File: src/rtl/mod_add_sub_pipe.sv
// mod_add_sub_pipe: two-stage pipelined modular adder/subtractor with valid/ready handshake
module mod_add_sub_pipe #(
    parameter int WIDTH = 14,
    parameter int Q     = 12289
) (
    input  logic             clk,
    input  logic             rst,
    input  logic             in_valid,
    output logic             in_ready,
    input  logic [WIDTH-1:0] A,
    input  logic [WIDTH-1:0] B,
    output logic             out_valid,
    input  logic             out_ready,
    output logic [WIDTH-1:0] Sum,
    output logic [WIDTH-1:0] Diff
);
    localparam logic [WIDTH:0] QX = (WIDTH+1)'(Q);

    logic [WIDTH:0]   s1, d1;
    logic [WIDTH-1:0] s_red, d_red;
    logic             v1, v2, adv1, adv2;

    // Each stage advances when its successor is empty or draining; ready ripples back combinationally
    always_comb begin
        adv2  = !v2 || out_ready;
        adv1  = !v1 || adv2;
        s_red = WIDTH'((s1 >= QX) ? s1 - QX : s1);
        d_red = WIDTH'(d1[WIDTH] ? d1 + QX : d1);
    end

    assign in_ready  = adv1;
    assign out_valid = v2;

    // Stage 1: raw sum and difference, MSB of the difference is the borrow
    always_ff @(posedge clk or posedge rst) begin
        if (rst) begin
            v1 <= 1'b0;
            s1 <= '0;
            d1 <= '0;
        end else if (adv1) begin
            v1 <= in_valid;
            if (in_valid) begin
                s1 <= {1'b0, A} + {1'b0, B};
                d1 <= {1'b0, A} - {1'b0, B};
            end
        end
    end

    // Stage 2: single conditional correction by Q brings both results back into range
    always_ff @(posedge clk or posedge rst) begin
        if (rst) begin
            v2   <= 1'b0;
            Sum  <= '0;
            Diff <= '0;
        end else if (adv2) begin
            v2   <= v1;
            Sum  <= s_red;
            Diff <= d_red;
        end
    end
endmodule

File: config.mk
export PLATFORM = asap7
export DESIGN_NAME = mod_add_sub_pipe
export DESIGN_NICKNAME = d
export VERILOG_FILES = /design/src/rtl/mod_add_sub_pipe.sv
export SDC_FILE = /design/constraint.sdc
export NUM_CORES = 1
export LEC_CHECK = 0
export BUFFER_PORTS_ARGS = -buffer_cell BUFx3_ASAP7_75t_R
export CAP_MARGIN = 20
export CORE_MARGIN = 1
export CORE_UTILIZATION = 45
export CORNER = TC
export CTS_CLUSTER_DIAMETER = 20
export DETAILED_ROUTE_END_ITERATION = 7
export GPL_ROUTABILITY_DRIVEN = 0
export PLACE_DENSITY = 0.66
export SYNTH_ARGS = -nofsm -noshare
export SYNTH_HDL_FRONTEND = slang
export SYNTH_SLANG_ARGS = --single-unit
export TNS_END_PERCENT = 100
File: constraint.sdc
# times in ps, capacitances in fF
create_clock -name clk -period 400 [get_ports clk]
set_input_delay 40 -clock clk [delete_from_list [all_inputs] [get_ports clk]]
set_output_delay 40 -clock clk [all_outputs]
set_load 5 [all_outputs]
==> flow_summary.ini, run 1 <==
[global_routing]
grt_max_degree = 60
grt_usage_pct = 7.90
grt_pass1_vias = 4456
overflow = 0
grt_pass1_wl_mm = 2.15

[timing]
skew_ps = 3.92
clock.fmax_mhz = 2800
rsz0062_at_grt = false
drv_slew = 0
finalSetupTns_ps = 0
finalCritPeriodShare_pct = 89.3
setup_viol = 0
slew_headroom_pct = 4.62
finalCriticalPeriod_ps = 357
hold_violations = 0
worst_slew_pin_slew_ps = 305

[critical_path]
start_kind = register
reg2reg_depth = 6
cp.required_ps = 443
endpoint_kind = register
worstPathArrival_ps = 400
path_class = reg -> reg
cp_max_fo = 5

[power_and_ir_drop]
peakVddDrop_mv = 2.24
leakagePower_nw = 54.3
power.density_nw_per_um2 = 8990

[die]
row_count = 46
die_w_microns = 14.5
die_h_microns = 14.5
coreArea_sq_um = 155
start_util_pct = 45.6
io_pins = 62
die_area_sq_um = 211

[drt]
drc_errors = 0
via_per_inst = 6.74
firstDrtPassIters = 3
drt-initial-drc-count = 110
detail_route.wl_per_cell_microns = 1.83
vias = 4895
postRouteAntennaNets = 0
drt-total-wl_mm = 1.33

[final_layout]
final_nets = 664
layout-drive-gt1-share_pct = 41.8
diodes = 0
n_fill_cell = 829
area_growth_pct = 14.7
finish.utilization_pct = 52.3

[clock_network]
cts_setup_buffers = 0
cts_made_buffers = 9
cts_max_level = 3
root_buffer = BUFx4
worstSkewPairLatency_ps = 61
cts_tree = done
holdBufCountCts = 0
cts.sinks = 59
clockBufferDepth = 2
path_clk_slew_ps = 20
cts_resized = 0

[synth]
netlist_top_cells_area = DFFASRHQNx1 32%, XNOR2x2 7.0%, AND2x2 6.9%
synth_most_common_cell = DFFASRHQNx1
synthDistinctLibCells = 40
synth_flop_cell = DFFASRHQNx1
seq_area_frac_synth_pct = 31.7
ys_seq_elements = 59
yosysTopAreaCell = DFFASRHQNx1
synthTopCellsByCount = 59 x DFFASRHQNx1, 57 x INVx1, 56 x AND2x2
syn_area_sq_um = 70.6
ys_async_sr_fraction_pct = 100
synth_cells = 527
yosysWarningCount = 1
post_synth.cell_area_avg_sq_um = 0.134
synth_top_area_share_pct = 31.7

[worst_hold_path]
whs_path_depth = 3
hp-class = in -> reg

[placed_design]
dp_hpwl_mm = 1.05
portBuffers = 61

[status]
status = finished clean

[job]
cap_violations = 0
## worst paths after layout
kind,from,end,slack (ps)
min,in_valid,v1,8
min in group asynchronous,rst,Diff[8],18
max in group asynchronous,rst,d1[6],298
min reg2reg,v1,out_valid,53
max,d1[1],Diff[11],43
max reg2reg,d1[1],Diff[11],43
## logic make-up (layout without fill, tap and decap cells)
group / after synthesis / in the layout / share of synthesized area (%)
flip-flops: 59 / 59 / 31.7
AND/OR/NAND/NOR: 164 / 164 / 21.4
buffers and inverters: 88 / 137 / 6.92
XOR/XNOR: 54 / 54 / 12.3
other: 1 / 59 / 0.0620
AO/OA/AOI/OAI: 142 / 142 / 23.9
adder cells (fa/ha/maj): 19 / 19 / 3.74
## flip-flops by register name, indices dropped and copies added (netlist names)
| register | flops |
|---|---|
| s1 | 15 |
| Diff | 14 |
| Sum | 14 |
| d1 | 14 |
| out_valid | 1 |
| v1 | 1 |
## report_power, final
| group | leakage [nW] | switching, mW | internal (mW) | total [mW] |
|---|---|---|---|---|
| combinational | 41.3 | 0.167 | 0.164 | 0.331 |
| sequential | 10.7 | 0.0368 | 0.215 | 0.252 |
| clock | 2.37 | 0.0601 | 0.0846 | 0.145 |
## stage by stage
step / power [mW] / worst slack (ps) / area, sq um / hold slack, ps / cells
finish: 0.728 / 43.0 / 81.0 / 7.79 / 726
global route: 0.755 / 36.0 / 81.0 / 3.87 / 726
CTS: 0.732 / 43.6 / 81.0 / 5.51 / 726
detailed placement: 0.589 / 47.0 / 79.1 / 56.4 / 711
global placement: 0.586 / 51.4 / 79.1 / 54.4 / 711
floorplan: 0.519 / 59.4 / 73.1 / 53.5 / 585
## layout by cell type (no fill, tap or decap), drive strengths merged, types with 9 or more instances in the layout
cell type | Yosys | routed
OA211 | 11 | 11
OR3 | 9 | 9
DFFASRHQN | 59 | 59
XOR2 | 22 | 22
BUF | 31 | 80
OA21 | 23 | 23
INV | 57 | 57
AO21 | 52 | 52
AND2 | 56 | 56
AND4 | 10 | 10
NOR2 | 17 | 17
NAND2 | 27 | 27
XNOR2 | 32 | 32
TIEHI | 1 | 59
OAI21 | 15 | 15
MAJ | 17 | 17
AND3 | 21 | 21
## per-layer routing
| metal | GRT usage, % | up-vias | routed length [microns] | share of wire [%] |
|---|---|---|---|---|
| M1 | - | 1929 | - | - |
| M7 | 0 | - | 0 | 0 |
| M4 | 1.56 | 33 | 91 | 6.9 |
| M6 | 0 | 0 | 0 | 0 |
| M2 | 18.8 | 2721 | 542 | 41 |
| M3 | 15.4 | 212 | 651 | 49 |
| M5 | 2.90 | 0 | 39 | 2.9 |
## area by class of cell
cell class | instances | area [sq um] | share of cell area, %
multi-input cells | 379 | 43.3 | 53.5
flip-flops and latches | 59 | 22.4 | 27.6
repair buffers | 65 | 5.69 | 7.02
well taps | 92 | 2.68 | 3.31
tie cells | 59 | 2.58 | 3.19
inverters | 57 | 2.51 | 3.10
clock buffers | 15 | 1.85 | 2.29
## critical path, stage by stage (launching register included)
cell	delay, ps
DFFASRHQNx1	79
OR4x1	56
OR3x1	47
OR5x1	64
OR3x1	38
XOR2x2	36
AO21x1	18
Power figures use the tool's default switching activity.
==> run 2: changes to the inputs <==
CTS_CLUSTER_SIZE = 12   (was unset)
SETUP_SLACK_MARGIN = 50.0   (was unset)
==> run 2 against run 1 <==
Clock power about the same; combinational power up 1%; register-to-register slack better by 18 ps; die area unchanged; critical path depth unchanged; design area up 0.32%.
==> flow_summary.ini, run 2 (synthesized netlist as in run 1, its figures left out) <==
[timing]
finalCriticalPeriod_ps = 339
worst_slew_pin_slew_ps = 287
hold_violations = 0
setup_viol = 0
drv_slew = 0
rsz0062_at_grt = false
slew_headroom_pct = 10.3
clock.fmax_mhz = 2950
finalSetupTns_ps = 0
finalCritPeriodShare_pct = 84.8
skew_ps = 3.83

[critical_path]
reg2reg_depth = 6
reg2reg_from = d1[2]
start_kind = register
cp.required_ps = 444
endpoint_kind = register
path_class = reg -> reg
r2r_end = Diff[11]
r2r_slack_ps = 61
cp_max_fo = 5
worstPathArrival_ps = 383

[global_routing]
grt_usage_pct = 7.93
grt_pass1_wl_mm = 2.16
grt_pass1_vias = 4473
grt_max_degree = 60
use_m4_pct = 1.56
grt_busiest_layer = M2
overflow = 0
grtUsagem2_pct = 18.8
use_m3_pct = 15.5

[die]
io_pins = 62
row_count = 46
coreArea_sq_um = 155
die_area_sq_um = 211
die_w_microns = 14.5
die_h_microns = 14.5
start_util_pct = 45.6

[clock_network]
clockBufferDepth = 2
cts_setup_buffers = 3
root_buffer = BUFx4
cts_max_level = 3
worstSkewPairLatency_ps = 61
cts.sinks = 59
path_clk_slew_ps = 20
cts_resized = 0
cts_made_buffers = 9
holdBufCountCts = 0
cts_tree = done

[status]
status = finished clean

[worst_hold_path]
hp-class = in -> reg
whs_endpoint = v1
min_from = in_valid
whs_path_depth = 3

[drt]
vias = 4883
firstDrtPassIters = 4
drc_errors = 0
detail_route.wl_per_cell_microns = 1.82
via_per_inst = 6.70
postRouteAntennaNets = 0
drt-initial-drc-count = 115
drt-total-wl_mm = 1.33

[placed_design]
dp_hpwl_mm = 1.05
placedInstanceArea_sq_um = 79.1
portBuffers = 61

[final_layout]
largest_reg_flops = 15
diodes = 0
layout-drive-gt1-share_pct = 42.1
area_growth_pct = 15.1
stdcell_area_sq_um = 81.2
regMostFlops = s1
n_fill_cell = 830
final_nets = 667
most-common-layout-cells = 68 x BUFx3, 59 x DFFASRHQNx1, 59 x TIEHIx1, 56 x AND2x2, 56 x INVx1
final_common_cell = BUFx3

[power_and_ir_drop]
leakagePower_nw = 54.6
peakVddDrop_mv = 2.25
power.density_nw_per_um2 = 8990

[job]
cap_violations = 0
==> run 2: worst max path at each step <==
stage | cells past startpoint | slack [ps] | endpoint | from
2_1_floorplan | 6 | 59 | Diff[11] | d1[1]
3_3_place_gp | 6 | 51 | Diff[11] | d1[1]
3_5_place_dp | 6 | 47 | Diff[11] | d1[1]
4_1_cts | 6 | 63 | Diff[11] | d1[2]
5_1_grt | 6 | 56 | Diff[11] | s1[0]
6_report | 6 | 61 | Diff[11] | d1[2]
==> run 2: through the flow <==
| stage | utilization [%] | power [mW] | hold slack, ps | setup slack [ps] | std cells |
|---|---|---|---|---|---|
| floorplan | - | 0.519 | 53.5 | 59.4 | 585 |
| global placement | 51.1 | 0.586 | 54.4 | 51.4 | 711 |
| detailed placement | 51.1 | 0.589 | 56.4 | 47.0 | 711 |
| CTS | 52.4 | 0.734 | 5.51 | 62.6 | 729 |
| global route | 52.4 | 0.758 | 3.87 | 55.8 | 729 |
| finish | 52.4 | 0.731 | 7.64 | 60.7 | 729 |
==> run 2: layout make-up <==
| type | count | area, sq um | share of cell area, % |
|---|---|---|---|
| tie cells | 59 | 2.58 | 3.18 |
| clock buffers | 15 | 1.85 | 2.28 |
| inverters | 57 | 2.51 | 3.09 |
| repair buffers | 68 | 5.95 | 7.32 |
| well taps | 92 | 2.68 | 3.30 |
| multi-input cells | 379 | 43.3 | 53.3 |
| flip-flops and latches | 59 | 22.4 | 27.5 |
==> run 2: per-layer routing <==
layer | vias up | wire length (microns)
M7 | - | 0
M6 | 0 | 0
M5 | 0 | 40
M4 | 32 | 90
M3 | 195 | 654
M2 | 2721 | 542
M1 | 1935 | -
==> run 2: worst max-delay path: stages, from the launching register on <==
cell,delay [ps]
DFFASRHQNx1,64
OR4x1,53
OR3x1,47
OR5x1,64
OR3x1,38
XOR2x2,36
AO21x1,18
==> run 2: report_power, final <==
part           internal [mW]  switching [mW]  leakage, nW  total [mW]
sequential             0.215          0.0350         10.7       0.250
clock                 0.0846          0.0602         2.37       0.145
combinational          0.166           0.169         41.6       0.335
total                  0.466           0.265         54.6       0.731
